Note: the PDK is modified. The flow below ran on ASAP7 with modified .lib files, in which the cells' delays, pin capacitances and power were randomly rescaled. The results are therefore not those of the original ASAP7. The other PDK files (.lef, .gds, wire RC) are unchanged.

### config.mk
export PLATFORM = asap7
export DESIGN_NAME = sevenseg_scan_decoder_flat
export DESIGN_NICKNAME = d
export VERILOG_FILES = /design/src/rtl/sevenseg_scan_decoder_if.sv /design/src/rtl/sevenseg_scan_decoder.sv /design/src/flat_wrapper.sv
export SDC_FILE = /design/constraint.sdc
export NUM_CORES = 1
export LEC_CHECK = 0
export ABC_AREA = 1
export BC_NLDM_LIB_FILES = /design/modified/asap7sc7p5t_AO_RVT_FF_nldm_211120.lib /design/modified/asap7sc7p5t_INVBUF_RVT_FF_nldm_220122.lib /design/modified/asap7sc7p5t_OA_RVT_FF_nldm_211120.lib /design/modified/asap7sc7p5t_SIMPLE_RVT_FF_nldm_211120.lib /design/modified/asap7sc7p5t_SEQ_RVT_FF_nldm_220123.lib
export BUFFER_PORTS_ARGS = -buffer_cell BUFx2_ASAP7_75t_R
export CAP_MARGIN = 20
export CORE_UTILIZATION = 50
export CORNER = BC
export CTS_BUF_LIST = BUFx2_ASAP7_75t_R BUFx4_ASAP7_75t_R BUFx8_ASAP7_75t_R
export CTS_CLUSTER_SIZE = 24
export DETAILED_ROUTE_END_ITERATION = 7
export MAX_ROUTING_LAYER = M5
export PLACE_DENSITY = 0.79
export RECOVER_POWER = 100
export SLEW_MARGIN = 25
export SYNTH_ARGS = -nofsm -noshare
export SYNTH_HDL_FRONTEND = slang
export SYNTH_SLANG_ARGS = --single-unit
### constraint.sdc
# times in ps, capacitances in fF
create_clock -name clk -period 257 [get_ports clk]
set_clock_uncertainty 5 [all_clocks]
set_input_delay 12.85 -clock clk [delete_from_list [all_inputs] [get_ports clk]]
set_output_delay 12.85 -clock clk [all_outputs]
set_load 2 [all_outputs]
### src/rtl/sevenseg_scan_decoder_if.sv
// Frame snapshot handshake between the scan decoder (master) and its consumer (slave).
interface sevenseg_scan_decoder_if #(
    parameter int N_DIGITS = 4
) ();
    logic [4*N_DIGITS-1:0] frame_bcd;
    logic [N_DIGITS-1:0]   frame_dp;
    logic [N_DIGITS-1:0]   frame_invalid;
    logic                  frame_valid;
    logic                  frame_ready;

    modport master (
        output frame_bcd,
        output frame_dp,
        output frame_invalid,
        output frame_valid,
        input  frame_ready
    );

    modport slave (
        input  frame_bcd,
        input  frame_dp,
        input  frame_invalid,
        input  frame_valid,
        output frame_ready
    );
endinterface

### src/rtl/sevenseg_scan_decoder.sv
// Decodes a scanned 7-segment anode/cathode bus back into per-digit BCD, dp and validity.
// Optional hex digit decoding (A..F) is enabled by defining SEVENSEG_HEX_EN.
module sevenseg_scan_decoder #(
    parameter int N_DIGITS       = 4,
    parameter int STABLE_CYCLES  = 4,
    parameter bit SEG_ACTIVE_LOW = 1'b1
) (
    input  logic                  clk,
    input  logic                  reset,
    input  logic [N_DIGITS-1:0]   an_in,
    input  logic [7:0]            seg_in,
    output logic [4*N_DIGITS-1:0] live_bcd,
    output logic [N_DIGITS-1:0]   live_dp,
    output logic [N_DIGITS-1:0]   live_invalid,
    output logic                  anode_err,
    sevenseg_scan_decoder_if.master frame_if
);

    localparam int CW = $clog2(STABLE_CYCLES + 1);
    localparam logic [CW-1:0] CNT_MAX = CW'(STABLE_CYCLES);

    logic [N_DIGITS-1:0] an_samp_q, an_prev_q;
    logic [7:0]          seg_samp_q, seg_prev_q;
    logic [CW-1:0]       cnt_q, cnt_d;
    logic [N_DIGITS-1:0] seen_q, seen_d;
    logic                frame_valid_q, frame_valid_d;
    logic                anode_err_q;

    logic [N_DIGITS-1:0] an_act;
    logic                one_hot, multi, same, commit, frame_take;
    logic [N_DIGITS-1:0] commit_vec;
    logic [7:0]          seg_act;
    logic [4:0]          dec;

    // Returns {invalid, code}; gfedcba active-high.
    function automatic logic [4:0] decode_seg(input logic [6:0] p);
        case (p)
            7'h3F:   return {1'b0, 4'h0};
            7'h06:   return {1'b0, 4'h1};
            7'h5B:   return {1'b0, 4'h2};
            7'h4F:   return {1'b0, 4'h3};
            7'h66:   return {1'b0, 4'h4};
            7'h6D:   return {1'b0, 4'h5};
            7'h7D:   return {1'b0, 4'h6};
            7'h07:   return {1'b0, 4'h7};
            7'h7F:   return {1'b0, 4'h8};
            7'h6F:   return {1'b0, 4'h9};
`ifdef SEVENSEG_HEX_EN
            7'h77:   return {1'b0, 4'hA};
            7'h7C:   return {1'b0, 4'hB};
            7'h39:   return {1'b0, 4'hC};
            7'h5E:   return {1'b0, 4'hD};
            7'h79:   return {1'b0, 4'hE};
            7'h71:   return {1'b0, 4'hF};
`endif
            default: return {1'b1, 4'hF};
        endcase
    endfunction

    always_comb begin
        an_act  = ~an_samp_q;
        one_hot = (an_act != '0) && ((an_act & (an_act - N_DIGITS'(1))) == '0);
        multi   = (an_act != '0) && !one_hot;
        same    = (an_samp_q == an_prev_q) && (seg_samp_q == seg_prev_q);
        seg_act = SEG_ACTIVE_LOW ? ~seg_samp_q : seg_samp_q;
        dec     = decode_seg(seg_act[6:0]);
        cnt_d   = '0;
        commit  = 1'b0;
        if (one_hot) begin
            if (same)
                cnt_d = (cnt_q == CNT_MAX) ? cnt_q : cnt_q + CW'(1);
            else
                cnt_d = CW'(1);
            // A run that is already saturated has committed; only a fresh arrival commits.
            commit = (cnt_d == CNT_MAX) && !(same && (cnt_q == CNT_MAX));
        end
        commit_vec = commit ? an_act : '0;
    end

    always_comb begin
        frame_take    = (&seen_q) && (!frame_valid_q || frame_if.frame_ready);
        seen_d        = (frame_take ? '0 : seen_q) | commit_vec;
        frame_valid_d = frame_valid_q;
        if (frame_take)
            frame_valid_d = 1'b1;
        else if (frame_valid_q && frame_if.frame_ready)
            frame_valid_d = 1'b0;
    end

    always_ff @(posedge clk) begin
        if (!reset) begin
            an_samp_q     <= '1;
            an_prev_q     <= '1;
            seg_samp_q    <= '0;
            seg_prev_q    <= '0;
            cnt_q         <= '0;
            seen_q        <= '0;
            frame_valid_q <= 1'b0;
            anode_err_q   <= 1'b0;
        end else begin
            an_samp_q     <= an_in;
            seg_samp_q    <= seg_in;
            an_prev_q     <= an_samp_q;
            seg_prev_q    <= seg_samp_q;
            cnt_q         <= cnt_d;
            seen_q        <= seen_d;
            frame_valid_q <= frame_valid_d;
            anode_err_q   <= multi;
        end
    end

    genvar gi;
    generate
        for (gi = 0; gi < N_DIGITS; gi++) begin : g_digit
            logic [3:0] bcd_q, fbcd_q;
            logic       dp_q, fdp_q, inv_q, finv_q;

            // Snapshot takes the pre-commit live values of this edge.
            always_ff @(posedge clk) begin
                if (!reset) begin
                    bcd_q  <= 4'h0;
                    dp_q   <= 1'b0;
                    inv_q  <= 1'b1;
                    fbcd_q <= 4'h0;
                    fdp_q  <= 1'b0;
                    finv_q <= 1'b1;
                end else begin
                    if (commit_vec[gi]) begin
                        bcd_q <= dec[3:0];
                        dp_q  <= seg_act[7];
                        inv_q <= dec[4];
                    end
                    if (frame_take) begin
                        fbcd_q <= bcd_q;
                        fdp_q  <= dp_q;
                        finv_q <= inv_q;
                    end
                end
            end

            assign live_bcd[4*gi +: 4]          = bcd_q;
            assign live_dp[gi]                  = dp_q;
            assign live_invalid[gi]             = inv_q;
            assign frame_if.frame_bcd[4*gi +: 4] = fbcd_q;
            assign frame_if.frame_dp[gi]        = fdp_q;
            assign frame_if.frame_invalid[gi]   = finv_q;
        end
    endgenerate

    assign frame_if.frame_valid = frame_valid_q;
    assign anode_err            = anode_err_q;

endmodule

### src/flat_wrapper.sv
// flat-port wrapper written by rule: the top's interface ports become plain ports
module sevenseg_scan_decoder_flat 
#(
    parameter int N_DIGITS       = 4,
    parameter int STABLE_CYCLES  = 4,
    parameter bit SEG_ACTIVE_LOW = 1'b1
)
  (clk, reset, an_in, seg_in, live_bcd, live_dp, live_invalid, anode_err, frame_if_frame_bcd, frame_if_frame_dp, frame_if_frame_invalid, frame_if_frame_valid, frame_if_frame_ready);
  sevenseg_scan_decoder_if #(.N_DIGITS(N_DIGITS)) frame_if_i ();
  input  logic clk;
  input  logic reset;
  input  logic [N_DIGITS-1:0] an_in;
  input  logic [7:0] seg_in;
  output logic [4*N_DIGITS-1:0] live_bcd;
  output logic [N_DIGITS-1:0] live_dp;
  output logic [N_DIGITS-1:0] live_invalid;
  output logic anode_err;
  output wire logic [$bits(frame_if_i.frame_bcd)-1:0] frame_if_frame_bcd;
  output wire logic [$bits(frame_if_i.frame_dp)-1:0] frame_if_frame_dp;
  output wire logic [$bits(frame_if_i.frame_invalid)-1:0] frame_if_frame_invalid;
  output wire logic [$bits(frame_if_i.frame_valid)-1:0] frame_if_frame_valid;
  input wire logic [$bits(frame_if_i.frame_ready)-1:0] frame_if_frame_ready;
  assign frame_if_frame_bcd = frame_if_i.frame_bcd;
  assign frame_if_frame_dp = frame_if_i.frame_dp;
  assign frame_if_frame_invalid = frame_if_i.frame_invalid;
  assign frame_if_frame_valid = frame_if_i.frame_valid;
  assign frame_if_i.frame_ready = frame_if_frame_ready;
  sevenseg_scan_decoder #(.N_DIGITS(N_DIGITS), .STABLE_CYCLES(STABLE_CYCLES), .SEG_ACTIVE_LOW(SEG_ACTIVE_LOW)) u_core (.clk(clk), .reset(reset), .an_in(an_in), .seg_in(seg_in), .live_bcd(live_bcd), .live_dp(live_dp), .live_invalid(live_invalid), .anode_err(anode_err), .frame_if(frame_if_i));
endmodule
### asap7_excerpts/config.mk
# From asap7/config.mk (excerpt)
# The design's config.mk overrides what is set with ?=.
export DONT_USE_CELLS          = *x1p*_ASAP7* *xp*_ASAP7*
export DONT_USE_CELLS          += SDF* ICG*
export IO_PLACER_H             ?= M4
export IO_PLACER_V             ?= M5
export MIN_ROUTING_LAYER       ?= M2
export MIN_CLK_ROUTING_LAYER   ?= M4
export MAX_ROUTING_LAYER       ?= M7
### asap7_excerpts/tech.lef
# From asap7/lef/asap7_tech_1x_201209.lef (excerpt)
LAYER M1
  TYPE ROUTING ;
  DIRECTION VERTICAL ;
  PITCH 0.036 ;
  WIDTH 0.018 ;
END M1
LAYER M2
  TYPE ROUTING ;
  DIRECTION HORIZONTAL ;
  WIDTH 0.018 ;
  PITCH 0.045 0.036 ;
END M2
LAYER M3
  TYPE ROUTING ;
  DIRECTION VERTICAL ;
  PITCH 0.036 ;
  WIDTH 0.018 ;
END M3
LAYER M4
  TYPE ROUTING ;
  DIRECTION HORIZONTAL ;
  PITCH 0.048 ;
  WIDTH 0.024 ;
END M4
LAYER M5
  TYPE ROUTING ;
  DIRECTION VERTICAL ;
  PITCH 0.048 ;
  WIDTH 0.024 ;
END M5
LAYER M6
  TYPE ROUTING ;
  DIRECTION HORIZONTAL ;
  PITCH 0.064 ;
  WIDTH 0.032 ;
END M6
LAYER M7
  TYPE ROUTING ;
  DIRECTION VERTICAL ;
  PITCH 0.064 ;
  WIDTH 0.032 ;
  TYPE ROUTING ;
  DIRECTION VERTICAL ;
END M7
# From asap7/lef/asap7sc7p5t_28_R_1x_220121a.lef (excerpt)
SITE asap7sc7p5t
  CLASS CORE ;
  SIZE 0.054 BY 0.270 ;
END asap7sc7p5t
### asap7_excerpts/setRC.tcl
# From asap7/setRC.tcl (excerpt)
# Resistance in kohm and capacitance in fF, per um of wire. Final timing uses extracted values instead.
set_layer_rc -layer M2 -resistance 4.62311E-02 -capacitance 1.84542E-01
set_layer_rc -layer M3 -resistance 3.63251E-02 -capacitance 1.53955E-01
set_layer_rc -layer M4 -resistance 2.03083E-02 -capacitance 1.89434E-01
set_layer_rc -layer M5 -resistance 1.93005E-02 -capacitance 1.71593E-01
set_layer_rc -layer M6 -resistance 1.18619E-02 -capacitance 1.76146E-01
set_layer_rc -layer M7 -resistance 1.25311E-02 -capacitance 1.47030E-01
set_wire_rc -signal -resistance 3.23151E-02 -capacitance 1.73323E-01
set_wire_rc -clock -resistance 5.13971E-02 -capacitance 1.44549E-01
### asap7_excerpts/modified/cells.lib
/* modified .lib: these are not the original PDK's values */
/* An excerpt, not the whole library; the values are the modified ones that the flow read. Cells:
   for some kinds of gate, the type with the most instances after synthesis of the first run. It
   also covers part of the worst setup path after synthesis of the first run. Delay tables are given
   for some arcs of that path, cut to the rows and columns near its slews and loads. Where several
   tables fit an arc's edges, the slowest sets its delay; tables that set no delay on this path are
   left out. Further tables are examples, with their first few index points only. All files have the
   units and conditions of the first. Other cells, attributes and tables are omitted. */
/* /design/modified/asap7sc7p5t_AO_RVT_FF_nldm_211120.lib (modified) */
library (asap7sc7p5t_AO_RVT_FF_nldm_211120) {
  delay_model : table_lookup;
  capacitive_load_unit (1,ff);
  leakage_power_unit : "1pW";
  time_unit : "1ps";
  voltage_unit : "1V";
  input_threshold_pct_fall : 50;
  input_threshold_pct_rise : 50;
  nom_voltage : 0.77;
  output_threshold_pct_fall : 50;
  output_threshold_pct_rise : 50;
  slew_lower_threshold_pct_fall : 10;
  slew_lower_threshold_pct_rise : 10;
  slew_upper_threshold_pct_fall : 90;
  slew_upper_threshold_pct_rise : 90;
  lu_table_template (delay_template_7x7_x1) {
    variable_1 : input_net_transition;
    variable_2 : total_output_net_capacitance;
  }
  cell (AOI21x1_ASAP7_75t_R) {
    area : 0.11664;
    leakage_power () {
      value : 74.3292;
    }
    pin (Y) {
      direction : output;
      function : "(!A1 * !B) + (!A2 * !B)";
      max_capacitance : 23.04;
      timing () {
        related_pin : "A1";
        timing_sense : negative_unate;
        timing_type : combinational;
        cell_rise (delay_template_7x7_x1) {
          index_1 ("5, 10");
          index_2 ("0.36, 0.72, 1.44");
          values ( \
            "6.80368, 7.98498, 10.2358", \
            "7.87552, 9.18876, 11.4785" \
          );
        }
      }
    }
    pin (A1) {
      direction : input;
      capacitance : 1.37617;
    }
    pin (A2) {
      direction : input;
      capacitance : 1.20964;
    }
    pin (B) {
      direction : input;
      capacitance : 1.3782;
    }
  }
}
/* /design/modified/asap7sc7p5t_INVBUF_RVT_FF_nldm_220122.lib (modified) */
library (asap7sc7p5t_INVBUF_RVT_FF_nldm_211120) {
  lu_table_template (delay_template_7x7_x1) {
    variable_1 : input_net_transition;
    variable_2 : total_output_net_capacitance;
  }
  cell (BUFx12f_ASAP7_75t_R) {
    area : 0.26244;
    pin (Y) {
      direction : output;
      function : "A";
      max_capacitance : 368.64;
      timing () {
        related_pin : "A";
        timing_sense : positive_unate;
        timing_type : combinational;
        cell_fall (delay_template_7x7_x1) {
          index_1 ("5, 10, 20");
          index_2 ("5.76, 11.52, 23.04");
          values ( \
            "16.0501, 18.3386, 22.1567", \
            "18.1498, 20.4399, 24.287", \
            "22.0928, 24.4006, 28.2705" \
          );
        }
      }
    }
    pin (A) {
      direction : input;
      capacitance : 3.92864;
    }
  }
  cell (BUFx2_ASAP7_75t_R) {
    area : 0.0729;
    leakage_power () {
      value : 76.5412;
    }
    pin (Y) {
      direction : output;
      function : "A";
      max_capacitance : 92.16;
    }
    pin (A) {
      direction : input;
      capacitance : 0.871333;
    }
  }
  cell (INVx1_ASAP7_75t_R) {
    area : 0.04374;
    leakage_power () {
      value : 25.7668;
    }
    pin (Y) {
      direction : output;
      function : "!A";
      max_capacitance : 46.08;
    }
    pin (A) {
      direction : input;
      capacitance : 0.731576;
    }
  }
  cell (INVx2_ASAP7_75t_R) {
    area : 0.05832;
    pin (Y) {
      direction : output;
      function : "!A";
      max_capacitance : 92.16;
      timing () {
        related_pin : "A";
        timing_sense : negative_unate;
        timing_type : combinational;
        cell_fall (delay_template_7x7_x1) {
          index_1 ("10, 20");
          index_2 ("1.44, 2.88, 5.76");
          values ( \
            "6.53901, 9.0093, 13.0532", \
            "8.22257, 11.5194, 16.5567" \
          );
        }
      }
    }
    pin (A) {
      direction : input;
      capacitance : 1.41288;
    }
  }
}
/* /design/modified/asap7sc7p5t_OA_RVT_FF_nldm_211120.lib (modified) */
library (asap7sc7p5t_OA_RVT_FF_nldm_211120) {
  lu_table_template (delay_template_7x7_x1) {
    variable_1 : input_net_transition;
    variable_2 : total_output_net_capacitance;
  }
  power_lut_template (power_template_7x7_x1) {
    variable_1 : input_transition_time;
    variable_2 : total_output_net_capacitance;
  }
  cell (OA21x2_ASAP7_75t_R) {
    area : 0.10206;
    leakage_power () {
      value : 94.7144;
    }
    pin (Y) {
      direction : output;
      function : "(A1 * B) + (A2 * B)";
      max_capacitance : 92.16;
      internal_power () {
        related_pin : "B";
        when : "(!A1 * A2)";
        rise_power (power_template_7x7_x1) {
          index_1 ("5, 10");
          index_2 ("1.44, 2.88");
          values ( \
            "0.320595, 0.335431", \
            "0.311883, 0.325735" \
          );
        }
      }
    }
    pin (A1) {
      direction : input;
      capacitance : 0.612173;
    }
    pin (A2) {
      direction : input;
      capacitance : 0.642005;
    }
    pin (B) {
      direction : input;
      capacitance : 0.629958;
    }
  }
  cell (OAI21x1_ASAP7_75t_R) {
    area : 0.11664;
    pin (Y) {
      direction : output;
      function : "(!A1 * !A2) + (!B)";
      max_capacitance : 46.08;
      timing () {
        related_pin : "B";
        timing_sense : negative_unate;
        timing_type : combinational;
        when : "(!A1 * A2)";
        cell_fall (delay_template_7x7_x1) {
          index_1 ("10, 20");
          index_2 ("0.72, 1.44, 2.88, 5.76");
          values ( \
            "10.8978, 13.1142, 17.2168, 25.4295", \
            "13.5379, 16.4345, 21.3268, 29.6621" \
          );
        }
      }
    }
    pin (A1) {
      direction : input;
      capacitance : 1.22682;
    }
    pin (A2) {
      direction : input;
      capacitance : 1.06813;
    }
    pin (B) {
      direction : input;
      capacitance : 1.3651;
    }
  }
}
/* /design/modified/asap7sc7p5t_SIMPLE_RVT_FF_nldm_211120.lib (modified) */
library (asap7sc7p5t_SIMPLE_RVT_FF_nldm_250407) {
  lu_table_template (delay_template_7x7) {
    variable_1 : input_net_transition;
    variable_2 : total_output_net_capacitance;
  }
  power_lut_template (power_template_7x7) {
    variable_1 : input_transition_time;
    variable_2 : total_output_net_capacitance;
  }
  cell (AND2x2_ASAP7_75t_R) {
    area : 0.08748;
    cell_leakage_power : 64.8865;
    leakage_power () {
      value : 64.8865;
    }
    pin (Y) {
      direction : output;
      function : "(A * B)";
      max_capacitance : 92.16;
      timing () {
        related_pin : "B";
        timing_sense : positive_unate;
        timing_type : combinational;
        cell_rise (delay_template_7x7) {
          index_1 ("10, 20");
          index_2 ("1.44, 2.88, 5.76");
          values ( \
            "14.5667, 16.8422, 20.7839", \
            "16.9933, 19.2676, 23.2279" \
          );
        }
      }
      internal_power () {
        related_pin : "B";
        rise_power (power_template_7x7) {
          index_1 ("5, 10");
          index_2 ("1.44, 2.88, 5.76");
          values ( \
            "0.519727, 0.537082, 0.553787", \
            "0.511868, 0.527038, 0.545433" \
          );
        }
      }
    }
    pin (A) {
      direction : input;
      capacitance : 0.559872;
    }
    pin (B) {
      direction : input;
      capacitance : 0.571241;
    }
  }
  cell (NAND2x1_ASAP7_75t_R) {
    area : 0.08748;
    cell_leakage_power : 64.9903;
    leakage_power () {
      value : 64.9903;
    }
    pin (Y) {
      direction : output;
      function : "(!A) + (!B)";
      max_capacitance : 46.08;
      timing () {
        related_pin : "A";
        timing_sense : negative_unate;
        timing_type : combinational;
        cell_rise (delay_template_7x7) {
          index_1 ("10, 20");
          index_2 ("0.72, 1.44");
          values ( \
            "10.6152, 12.8913", \
            "13.8926, 16.6007" \
          );
        }
      }
    }
    pin (A) {
      direction : input;
      capacitance : 1.57531;
    }
    pin (B) {
      direction : input;
      capacitance : 1.5776;
    }
  }
  cell (NOR2x1_ASAP7_75t_R) {
    area : 0.08748;
    cell_leakage_power : 31.6523;
    leakage_power () {
      value : 31.6523;
    }
    pin (Y) {
      direction : output;
      function : "(!A * !B)";
      max_capacitance : 46.08;
      timing () {
        related_pin : "A";
        timing_sense : negative_unate;
        timing_type : combinational;
        cell_rise (delay_template_7x7) {
          index_1 ("5, 10");
          index_2 ("0.72, 1.44");
          values ( \
            "11.3263, 14.4797", \
            "13.3608, 16.6148" \
          );
        }
      }
    }
    pin (A) {
      direction : input;
      capacitance : 1.19838;
    }
    pin (B) {
      direction : input;
      capacitance : 1.21461;
    }
  }
  cell (OR2x2_ASAP7_75t_R) {
    area : 0.08748;
    cell_leakage_power : 93.9831;
    leakage_power () {
      value : 93.9831;
    }
    pin (Y) {
      direction : output;
      function : "(A) + (B)";
      max_capacitance : 92.16;
      timing () {
        related_pin : "A";
        timing_sense : positive_unate;
        timing_type : combinational;
        cell_rise (delay_template_7x7) {
          index_1 ("5, 10");
          index_2 ("1.44, 2.88, 5.76");
          values ( \
            "21.8541, 25.4577, 31.8104", \
            "24.2419, 27.8362, 34.2007" \
          );
        }
      }
    }
    pin (A) {
      direction : input;
      capacitance : 0.620049;
    }
    pin (B) {
      direction : input;
      capacitance : 0.617805;
    }
  }
  cell (XNOR2x2_ASAP7_75t_R) {
    area : 0.16038;
    cell_leakage_power : 120.405;
    leakage_power () {
      value : 120.405;
    }
    pin (Y) {
      direction : output;
      function : "(A * B) + (!A * !B)";
      max_capacitance : 92.16;
      timing () {
        related_pin : "A";
        timing_sense : non_unate;
        timing_type : combinational;
        cell_rise (delay_template_7x7) {
          index_1 ("5, 10");
          index_2 ("1.44, 2.88");
          values ( \
            "18.2471, 20.2424", \
            "19.2638, 21.2639" \
          );
        }
      }
    }
    pin (A) {
      direction : input;
      capacitance : 1.0606;
    }
    pin (B) {
      direction : input;
      capacitance : 0.994053;
    }
  }
}
/* /design/modified/asap7sc7p5t_SEQ_RVT_FF_nldm_220123.lib (modified) */
library (asap7sc7p5t_SEQ_RVT_FF_nldm_220123) {
  lu_table_template (delay_template_7x7) {
    variable_1 : input_net_transition;
    variable_2 : total_output_net_capacitance;
  }
  power_lut_template (passive_power_template_7x1) {
    variable_1 : input_transition_time;
  }
  cell (DFFHQNx1_ASAP7_75t_R) {
    area : 0.2916;
    leakage_power () {
      value : 93.4328;
    }
    pin (QN) {
      direction : output;
      function : "IQN";
      max_capacitance : 46.08;
      timing () {
        related_pin : "CLK";
        timing_sense : non_unate;
        timing_type : rising_edge;
        cell_rise (delay_template_7x7) {
          index_1 ("5, 10, 20");
          index_2 ("1.44, 2.88, 5.76");
          values ( \
            "53.0333, 60.822, 73.8588", \
            "55.2256, 63.0232, 76.0893", \
            "58.9517, 66.7391, 79.778" \
          );
        }
      }
    }
    pin (CLK) {
      direction : input;
      capacitance : 0.673393;
      internal_power () {
        when : "(!D * !QN)";
        fall_power (passive_power_template_7x1) {
          index_1 ("5, 10");
          values ( \
            "0.854027, 0.847134" \
          );
        }
      }
    }
    pin (D) {
      direction : input;
      capacitance : 0.801542;
    }
    ff (IQN,IQNN) {
      clocked_on : "CLK";
      next_state : "!D";
    }
  }
}
(results with the modified .lib)
; ---- The excerpt's cells in the synthesized netlist of the first run
[synth_cells_by_type]
columns = cell_type, n, total_area_um2
row1 = DFFHQNx1, 81, 23.620
row2 = INVx1, 66, 2.887
row3 = AND2x2, 55, 4.811
row4 = OA21x2, 48, 4.899
row5 = AOI21x1, 30, 3.499
row6 = BUFx2, 29, 2.114
row7 = NAND2x1, 20, 1.750
row8 = XNOR2x2, 8, 1.283
row9 = NOR2x1, 6, 0.525
row10 = BUFx12f, 5, 1.312
row11 = OR2x2, 5, 0.437
row12 = OAI21x1, 3, 0.350
row13 = INVx2, 2, 0.117
row14 = other types (15), 70, 8.238
row15 = total, 428, 55.841

; ---- Cell delays on the worst setup path before layout of the first run
; OpenSTA, ideal clock, no wires.
[synth_launch]
kind = flip-flop to flip-flop
launch_clock_arrival_ps = 0.0
[synth_arcs]
columns = cell_type, pins, edges, in_slew_ps, output_load_fF, cell_delay_ps, t_out_ps
row1 = DFFHQNx1, CLK to QN, rise to rise, 0.0, 2.01, 53.9, 53.9
row2 = BUFx6f, A to Y, rise to rise, 29.7, 11.01, 28.0, 82.0
row3 = INVx2, A to Y, rise to fall, 19.6, 2.07, 9.6, 91.6
row4 = NAND2x1, A to Y, fall to rise, 11.4, 1.36, 13.2, 104.7
row5 = OAI21x1, B to Y, rise to fall, 16.0, 2.45, 18.3, 123.0
row6 = AND3x4, A to Y, fall to fall, 24.0, 3.92, 21.8, 144.9
row7 = BUFx12f, A to Y, fall to fall, 9.2, 12.30, 20.4, 165.2
row8 = AND3x4, C to Y, fall to fall, 12.8, 3.92, 21.5, 186.8
row9 = BUFx12f, A to Y, fall to fall, 9.2, 8.84, 19.0, 205.8
row10 = NAND2x1, A to Y, fall to rise, 10.5, 0.57, 10.3, 216.1
row11 = AND2x2, B to Y, rise to rise, 15.5, 0.80, 14.9, 231.0
[synth_path_end]
arrival_ps = 231.0
required_ps = 230.5
path_slack_ps = -0.5

(results with the modified .lib)
==> results of run 1 <==
## cells by family (layout without fill, tap and decap cells)
| kind of cell | count (synthesis) | count (layout) | share of synthesized area |
|---|---|---|---|
| and+or+nand+nor | 115 | 115 | 0.201 |
| xor gates and xnor gates | 13 | 13 | 0.0384 |
| buffers and inverters | 111 | 224 | 0.136 |
| AOI/OAI and AO/OA | 108 | 108 | 0.202 |
| DFF | 81 | 81 | 0.423 |
## registers in the layout, summed over array words and instances, names as in the netlist, 3 cells and up
name / cells
u_core.g_digit.fdp_q: 4
u_core.seg_prev_q: 8
u_core.seen_q: 4
u_core.cnt_q: 3
u_core.g_digit.bcd_q: 16
u_core.an_samp_q: 4
u_core.g_digit.finv_q: 4
u_core.g_digit.fbcd_q: 16
u_core.g_digit.inv_q: 4
u_core.seg_samp_q: 8
u_core.g_digit.dp_q: 4
u_core.an_prev_q: 4
## worst max-delay path: stages, from the launching register on
cell	delay (ps)
DFFHQNx2	82
XNOR2x2	27
AND2x2	12
AND2x2	13
AND3x4	26
AND2x4	26
AO21x1	25
NAND2x1	12
## area by class of cell
| cell class | count | area (um2) | area share |
|---|---|---|---|
| repair buffers | 139 | 10.4 | 0.158 |
| well taps | 76 | 2.22 | 0.0338 |
| clock inverters | 6 | 0.787 | 0.0120 |
| clock buffers | 9 | 0.656 | 0.0100 |
| inverters | 70 | 3.18 | 0.0485 |
| flip-flops and latches | 81 | 23.7 | 0.361 |
| multi-input cells | 236 | 24.7 | 0.377 |
## timing repair
item,CTS,global route
hold endpoints to repair,52,6
setup buffers,0,1
gates resized for setup,1,7
pin swaps,0,3
setup endpoints to repair,4,17
hold buffers,55,6
## metal layers
| metal | global-route usage | part of all wire | vias to the layer above |
|---|---|---|---|
| M1 | - | - | 1526 |
| M2 | 0.157 | 0.40 | 1868 |
| M3 | 0.153 | 0.49 | 152 |
| M4 | 0.0261 | 0.078 | 35 |
| M5 | 0.0196 | 0.026 | 0 |
| M6 | - | 0 | 0 |
| M7 | - | 0 | - |
## power by group through the flow
| stage | logic [W] | registers (W) | clock network, W |
|---|---|---|---|
| after floorplan | 0.0000842 | 0.000587 | 0 |
| after global placement | 0.0000918 | 0.000590 | 0 |
| after detailed placement | 0.0000927 | 0.000590 | 0 |
| after CTS | 0.000111 | 0.000572 | 0.000296 |
| after global routing | 0.000117 | 0.000575 | 0.000313 |
| final | 0.000112 | 0.000572 | 0.000294 |
## through the flow
stage,cell area (um2),total power [W],hold slack (ps)
after floorplan,56.0,0.000671,5.47
after global placement,59.8,0.000681,20.5
after detailed placement,59.8,0.000682,20.7
after CTS,65.2,0.000979,0.523
after global routing,65.6,0.00100,-0.716
final,65.6,0.000978,1.42
## path summary, 6_finish.rpt
kind / to / slack [ps] / depth (start not counted)
max: u_core.g_digit[2].inv_q / 6 / 7
min: u_core.g_digit[0].bcd_q[1] / 1 / 5
max reg2reg: u_core.g_digit[2].inv_q / 6 / 7
min reg2reg: u_core.g_digit[2].inv_q / 61 / 2
## layout by cell type, fill, tap and decap left out, drive strengths merged
cell type  count
INV           75
AO21          24
XOR2           1
AOI22          2
DFFHQN        81
XNOR2         12
BUF          148
OA21          48
CKINVDC        1
NOR2           6
OA211          1
NAND2         20
AND4           2
AND2          57
OR2            5
AOI21         30
OAI21          3
AND3          19
NAND3          6
==> flow_summary.yaml, run 1 <==
outcome:
  status: "finished, final reports clean"
placement:
  port_buffers: 64
  dpl.hpwl_um: 666
  place_inst: 541
  gp_congestion: 0.579
  dp_slack_ps: 4.30
clocking:
  cts_buffers: 9
  cts.sinks: 81
  cts_buffer_depth: 2
  cts_tree: "built"
  insertion_delay_ps: 76
  htree_levels: 3
  clkTransAtPathRegs_ps: 50
  clockRootBuffer: "BUFx2"
power:
  ir_drop_mv: 7.51
  swShare: 0.291
  p_comb_frac: 0.114
  p_per_area_nw_per_um2: 14900
  power.share.clock: 0.300
  intPower_w: 0.000694
  leakagePower_nw: 34.8
  power_switching_w: 0.000284
  seq_power_share: 0.585
global_routing:
  grt_pass1_wl_mm: 1.56
  grtUsageTotal: 0.0953
  grt_max_degree: 47
  grt_pass1_vias: 3511
  grt.overflow.total: 0
setup_path:
  crit_required_ps: 312
  reg2reg_from: "u_core.seg_samp_q[6]"
  startpoint_type: "flip-flop"
  critical_path_peak_fanout: 16
  startpoint: "u_core.seg_samp_q[6]"
  crit_type: "flip-flop to flip-flop"
  critPathArrivalTime_ps: 306
  cp-end-kind: "flip-flop"
drt:
  drt-initial-drc-count: 36
  drc: 0
  via_per_inst: 5.80
  finalWirelength_um: 912
  m2Wirelength_um: 368
  ant_nets: 0
  wl_m3_um: 448
  dr_wl_m4_um: 71
  post_drt_wl_per_cell_um: 1.48
  dr.pass1.iters: 4
  via_count: 3581
logic_synthesis:
  synth_nets: 443
  yosysSeqAreaShare: 0.423
  yosys.area.top_type_share: 0.423
  ys_ff_latch: 81
  yosysTopAreaCell: "DFFHQNx1"
  syn-instance-count: 428
  synth_area_um2: 55.8
  ys.flop_type: "DFFHQNx1"
  synth_commonest_cells: "81 x DFFHQNx1, 66 x INVx1, 55 x AND2x2, 48 x OA21x2, 30 x AOI21x1"
  ys_top_cells_by_area: "DFFHQNx1 42%, OA21x2 8.8%, AND2x2 8.6%"
  yosysMostFrequentCell: "DFFHQNx1"
  synth_cell_type_count: 28
  async_flop_share: 0
  ys_warn_count: 1
  avgSynthCellArea_um2: 0.130
timing:
  max_freq_ghz: 3.98
  finalSetupViolCount: 0
  fin_ws_ps: 6.03
  final_hold_viol_count: 0
  fin_crit_sh: 0.977
  slew_headroom: 0.479
  worstMarginPinSlew_ps: 167
  fin_crit_ps: 251
  drv_slew: 0
  final.setup.tns_ps: 0
  rsz0062_at_grt: "false"
layout:
  fill_cells: 535
  layout.nets: 552
  antennaDiodeCount: 0
  final_cell_count_no_fill: 617
  drive_above_1_share: 0.538
  final_util: 0.607
  areaGrowthSynthToFinish_pct: 17.5
die:
  start_util: 0.517
  die_w_um: 12.6
  num_io_pins: 65
  fp.dieArea_um2: 158
  core_area_um2: 108
  die-height_um: 12.6
  rows: 38
job:
  cap_violations: 0
min_path:
  hold_class: "input port to flip-flop"
  hold_start: "reset"
Note: power is estimated with default switching activity, not from simulation.
==> run 2, diff against run 1 <==
BUFFER_PORTS_ARGS = not set   (was -buffer_cell BUFx2_ASAP7_75t_R)
DONT_BUFFER_PORTS = 1   (was not set)
PLACE_DENSITY = 0.73   (was 0.79)
(results with the modified .lib)
==> run 2 against run 1 <==
  * Cell area down 5.6%
  * Die area unchanged
  * Combinational power about the same
  * Clock-buffer cell count unchanged
  * Sequential cell count unchanged
  * Final cell count down 8.4%
  * Non-clock buffer count down 52
==> flow_summary.yaml, run 2 (synthesis results as in run 1) <==
layout:
  multiInputGateArea_um2: 24.7
  fill_cells: 543
  antennaDiodeCount: 0
  layout.nets: 500
  final_common_cell: "BUFx2"
  mostFrequentLayoutCells: "81 x BUFx2, 77 x DFFHQNx1, 66 x INVx1"
  drive_above_1_share: 0.483
  seq_area_um2: 23.7
  top_regs: "u_core.g_digit.bcd_q x16, u_core.g_digit.fbcd_q x16"
  areaGrowthSynthToFinish_pct: 10.8
global_routing:
  grt_pass1_vias: 3310
  grt.overflow.total: 0
  grt_pass1_wl_mm: 1.53
  grt_max_degree: 48
  grtUsageTotal: 0.0949
setup_path:
  critical_path_peak_fanout: 9
  worstRegToRegCells: 8
  startpoint: "u_core.an_samp_q[1]"
  crit_required_ps: 311
  crit_type: "flip-flop to flip-flop"
  cp-end-kind: "flip-flop"
  critPathArrivalTime_ps: 306
  startpoint_type: "flip-flop"
  reg2reg_from: "u_core.an_samp_q[1]"
timing:
  worstMarginPinSlew_ps: 174
  drv_slew: 0
  max_freq_ghz: 3.97
  finalSetupViolCount: 0
  fin_crit_sh: 0.981
  whs_ps: 3.15
  final_hold_viol_count: 0
  fin_crit_ps: 252
  slew_headroom: 0.456
  rsz0062_at_grt: "true"
drt:
  ant_nets: 0
  via_per_inst: 5.98
  drc: 0
  dr.pass1.iters: 4
  post_drt_wl_per_cell_um: 1.64
  drt-initial-drc-count: 68
  via_count: 3378
  finalWirelength_um: 925
clocking:
  cts.sinks: 81
  clockRootBuffer: "BUFx2"
  insertion_delay_ps: 77
  htree_levels: 3
  clkTransAtPathRegs_ps: 48
  cts_buffers: 9
  cts_buffer_depth: 2
  cts_tree: "built"
placement:
  port_buffers: 0
  gp_congestion: 0.568
  dpl.hpwl_um: 647
die:
  start_util: 0.517
  die-height_um: 12.6
  num_io_pins: 65
  fp.dieArea_um2: 158
  rows: 38
  core_area_um2: 108
  die_w_um: 12.6
min_path:
  hold_class: "input port to flip-flop"
  hold_start: "seg_in[2]"
  hold-path-cell-count: 6
power:
  p_per_area_nw_per_um2: 15800
  finalPower_w: 0.000979
  leakagePower_nw: 31.9
  ir_drop_mv: 6.06
job:
  cap_violations: 0
outcome:
  status: "finished, final reports clean"
[run 2: changes by cell type in the layout (fill, tap and decap cells not counted), moves of 2 or more]
| cell | delta |
|---|---|
| AND3x1 | +2 |
| AND3x2 | -2 |
| BUFx2 | -56 |
| BUFx6f | +3 |
[run 2: final cells by class]
cell class | count | share of cell area
clock inverters | 6 | 0.0101
repair buffers | 87 | 0.110
inverters | 70 | 0.0514
well taps | 76 | 0.0358
flip-flops and latches | 81 | 0.383
multi-input cells | 236 | 0.400
clock buffers | 9 | 0.0106
[run 2: routing by layer]
layer | routed length [um] | vias to the layer above | track usage
M1 | - | 1422 | -
M2 | 349 | 1765 | 0.151
M3 | 470 | 157 | 0.153
M4 | 82 | 34 | 0.0303
M5 | 23 | 0 | 0.0198
M6 | 0 | 0 | -
M7 | 0 | - | -
[run 2: per-stage QoR]
step           TNS [ps]   util  cells  setup WS [ps]  area, um2
4_1_cts               0  0.566    557           1.08       61.2
5_1_grt          -0.402  0.573    565         -0.402       61.9
3_5_place_dp          0  0.509    474           4.59       55.0
6_report              0  0.573    565           4.93       61.9
2_1_floorplan    -0.538      -    428         -0.269       56.0
3_3_place_gp          0  0.509    474           7.89       55.0
[run 2: timing repair]
action,4_1_cts,5_1_grt
resized for setup,0,4
setup buffers,0,4
hold buffers,68,4
setup endpoints to repair,0,17
hold endpoints to repair,81,4
[run 2: path summary, 6_finish.rpt]
kind | endpoint | slack, ps
worst max register to register | u_core.g_digit[0].inv_q | 5
worst min register to register | u_core.an_prev_q[3] | 60
worst min-delay path | u_core.seg_samp_q[2] | 3
worst max-delay path | u_core.g_digit[0].inv_q | 5
[run 2: critical path, stage by stage, from the launching register on]
cell,delay (ps)
DFFHQNx1,68
BUFx6f,29
INVx4,10
NAND2x1,9
OAI21x1,21
AND3x4,31
AND3x4,27
AOI21x1,14
NAND2x1,14
[run 2: power by group]
group	total, W	switching [W]	internal (W)
sequential	0.000572	0.00000842	0.000563
combinational	0.000114	0.0000551	0.0000591
clock	0.000293	0.000221	0.0000719
==> run 3, diff against run 2 <==
PLACE_DENSITY = 0.74   (was 0.73)
SKIP_LAST_GASP = 1   (was not set)
(results with the modified .lib)
==> run 3 against run 2 <==
  * Clock power hardly changed
  * Via count is 0.56% higher
  * Critical path depth stayed put
  * Die area stayed put
  * Sequential power hardly changed
  * Clock-buffer cell count stayed put
  * Sequential cell count stayed put
  * First-iteration DRC count is 5.9% higher
  * Final cell count is 1.1% higher
  * Worst hold slack better by 0.18 ps
  * Power is 0.44% higher
  * Critical path type unchanged
  * Largest cell class unchanged
==> flow_summary.yaml, run 3 (synthesis results as in run 1) <==
setup_path:
  critPathBufInv: 1
  critical_path_peak_fanout: 5
  crit_chain: "INVx1, AND2x2, AND3x1, OAI21x1, AND2x2, AOI21x1, NAND2x1, AND2x2"
  cp_slowest_cell: "DFFHQNx2"
  crit_required_ps: 317
  worstRegToRegCells: 8
  critPathArrivalTime_ps: 311
  slowest_delay_ps: 80
  cpMostUsedCell: "AND2x2"
  startpoint_type: "flip-flop"
  crit_family: "simple AND/OR/NAND/NOR gates"
  crit_type: "flip-flop to flip-flop"
  cp-end-kind: "flip-flop"
  crit_cells: 8
drt:
  via_count: 3397
  ant_nets: 0
  post_drt_wl_per_cell_um: 1.59
  drc: 0
  via_per_inst: 5.95
  drt-initial-drc-count: 72
  finalWirelength_um: 908
  dr.pass1.iters: 3
timing:
  drv_slew: 0
  slew_headroom: 0.462
  final_hold_viol_count: 0
  max_freq_ghz: 3.98
  rsz0062_at_grt: "true"
  fin_crit_ps: 251
  fin_crit_sh: 0.977
  worstMarginPinSlew_ps: 172
  finalSetupViolCount: 0
power:
  ir_drop_mv: 7.29
  finalPower_w: 0.000983
  leakagePower_nw: 32.3
  p_per_area_nw_per_um2: 15800
global_routing:
  grt_pass1_vias: 3281
  grt_max_degree: 48
  grt_pass1_wl_mm: 1.51
  grtUsageTotal: 0.0949
  grt.overflow.total: 0
placement:
  gp_congestion: 0.567
  port_buffers: 0
  dpl_cell_area_um2: 55.1
  dpl.hpwl_um: 632
min_path:
  hold_class: "input port to flip-flop"
  hold-path-cell-count: 3
die:
  num_io_pins: 65
  fp.dieArea_um2: 158
  die-height_um: 12.6
  die_w_um: 12.6
  core_area_um2: 108
  start_util: 0.517
  rows: 38
clocking:
  cts_buffer_depth: 2
  cts_buffers: 9
  clockRootBuffer: "BUFx2"
  clkTransAtPathRegs_ps: 49
  htree_levels: 3
  insertion_delay_ps: 76
  cts_tree: "built"
  cts.sinks: 81
job:
  cap_violations: 0
layout:
  post-route-cell-area_um2: 62.4
  antennaDiodeCount: 0
  top_regs: "u_core.g_digit.bcd_q x16, u_core.g_digit.fbcd_q x16"
  drive_above_1_share: 0.493
  final_common_cell: "BUFx2"
  layout.nets: 506
  areaGrowthSynthToFinish_pct: 11.8
  mostFrequentLayoutCells: "83 x BUFx2, 77 x DFFHQNx1, 66 x INVx1"
outcome:
  status: "finished, final reports clean"
## run 3: changes by cell type in the layout (fill, tap and decap cells not counted)
cell,before,now
BUFx3,11,15
AND3x1,13,11
AND3x2,0,2
BUFx2,81,83
## run 3: path summary, 6_finish.rpt
kind	startpoint	end	slack (ps)
min reg2reg	u_core.g_digit[1].inv_q	u_core.g_digit[1].inv_q	61
max	u_core.seg_samp_q[4]	u_core.g_digit[2].bcd_q[3]	6
max reg2reg	u_core.seg_samp_q[4]	u_core.g_digit[2].bcd_q[3]	6
min	reset	u_core.an_prev_q[2]	3
## run 3: routing by layer
metal  part of all wire  wire [um]  track usage
M2                 0.41        370        0.160
M3                 0.48        439        0.145
M4                0.081         74       0.0296
M5                0.025         23       0.0209
M6                    0          0            -
M7                    0          0            -
## run 3: area by class of cell
cell class	instances	area (um2)
fill	525	45.6
inverter	70	3.18
timing repair buffer	93	7.29
clock buffer	9	0.656
clock inverter	6	0.627
tap	76	2.22
multi-input combinational	236	24.8
sequential	81	23.7
## run 3: report_power, final
group / total, W / internal, W / switching (W)
logic: 0.000118 / 0.0000613 / 0.0000562
registers: 0.000571 / 0.000563 / 0.00000732
clock network: 0.000295 / 0.0000720 / 0.000223
total: 0.000983 / 0.000697 / 0.000287
## run 3: timing repair
item                                    in CTS  in global routing
endpoints found under the hold margin       81                  4
endpoints found under the setup margin       4                 18
pin swaps                                    0                  1
gates resized for setup                      1                  6
setup buffers                                0                  6
hold buffers                                70                  4
## run 3: worst register-to-register path, stage delays in order (launching register included)
cell and delay, ps:
DFFHQNx2 80, INVx1 22, AND2x2 19, AND3x1 14
OAI21x1 23, AND2x2 20, AOI21x1 24, NAND2x1 17
AND2x2 16
## run 3: per-stage QoR
step	hold WS, ps	std cells	utilization	TNS [ps]	worst slack [ps]
global placement	5.56	476	0.510	0	9.81
detailed placement	5.62	476	0.510	0	4.29
global route	0.717	571	0.578	-1.36	-1.03
floorplan	5.47	428	-	-0.538	-0.269
finish	3.34	571	0.578	0	5.80
CTS	0.0419	561	0.570	0	0.878
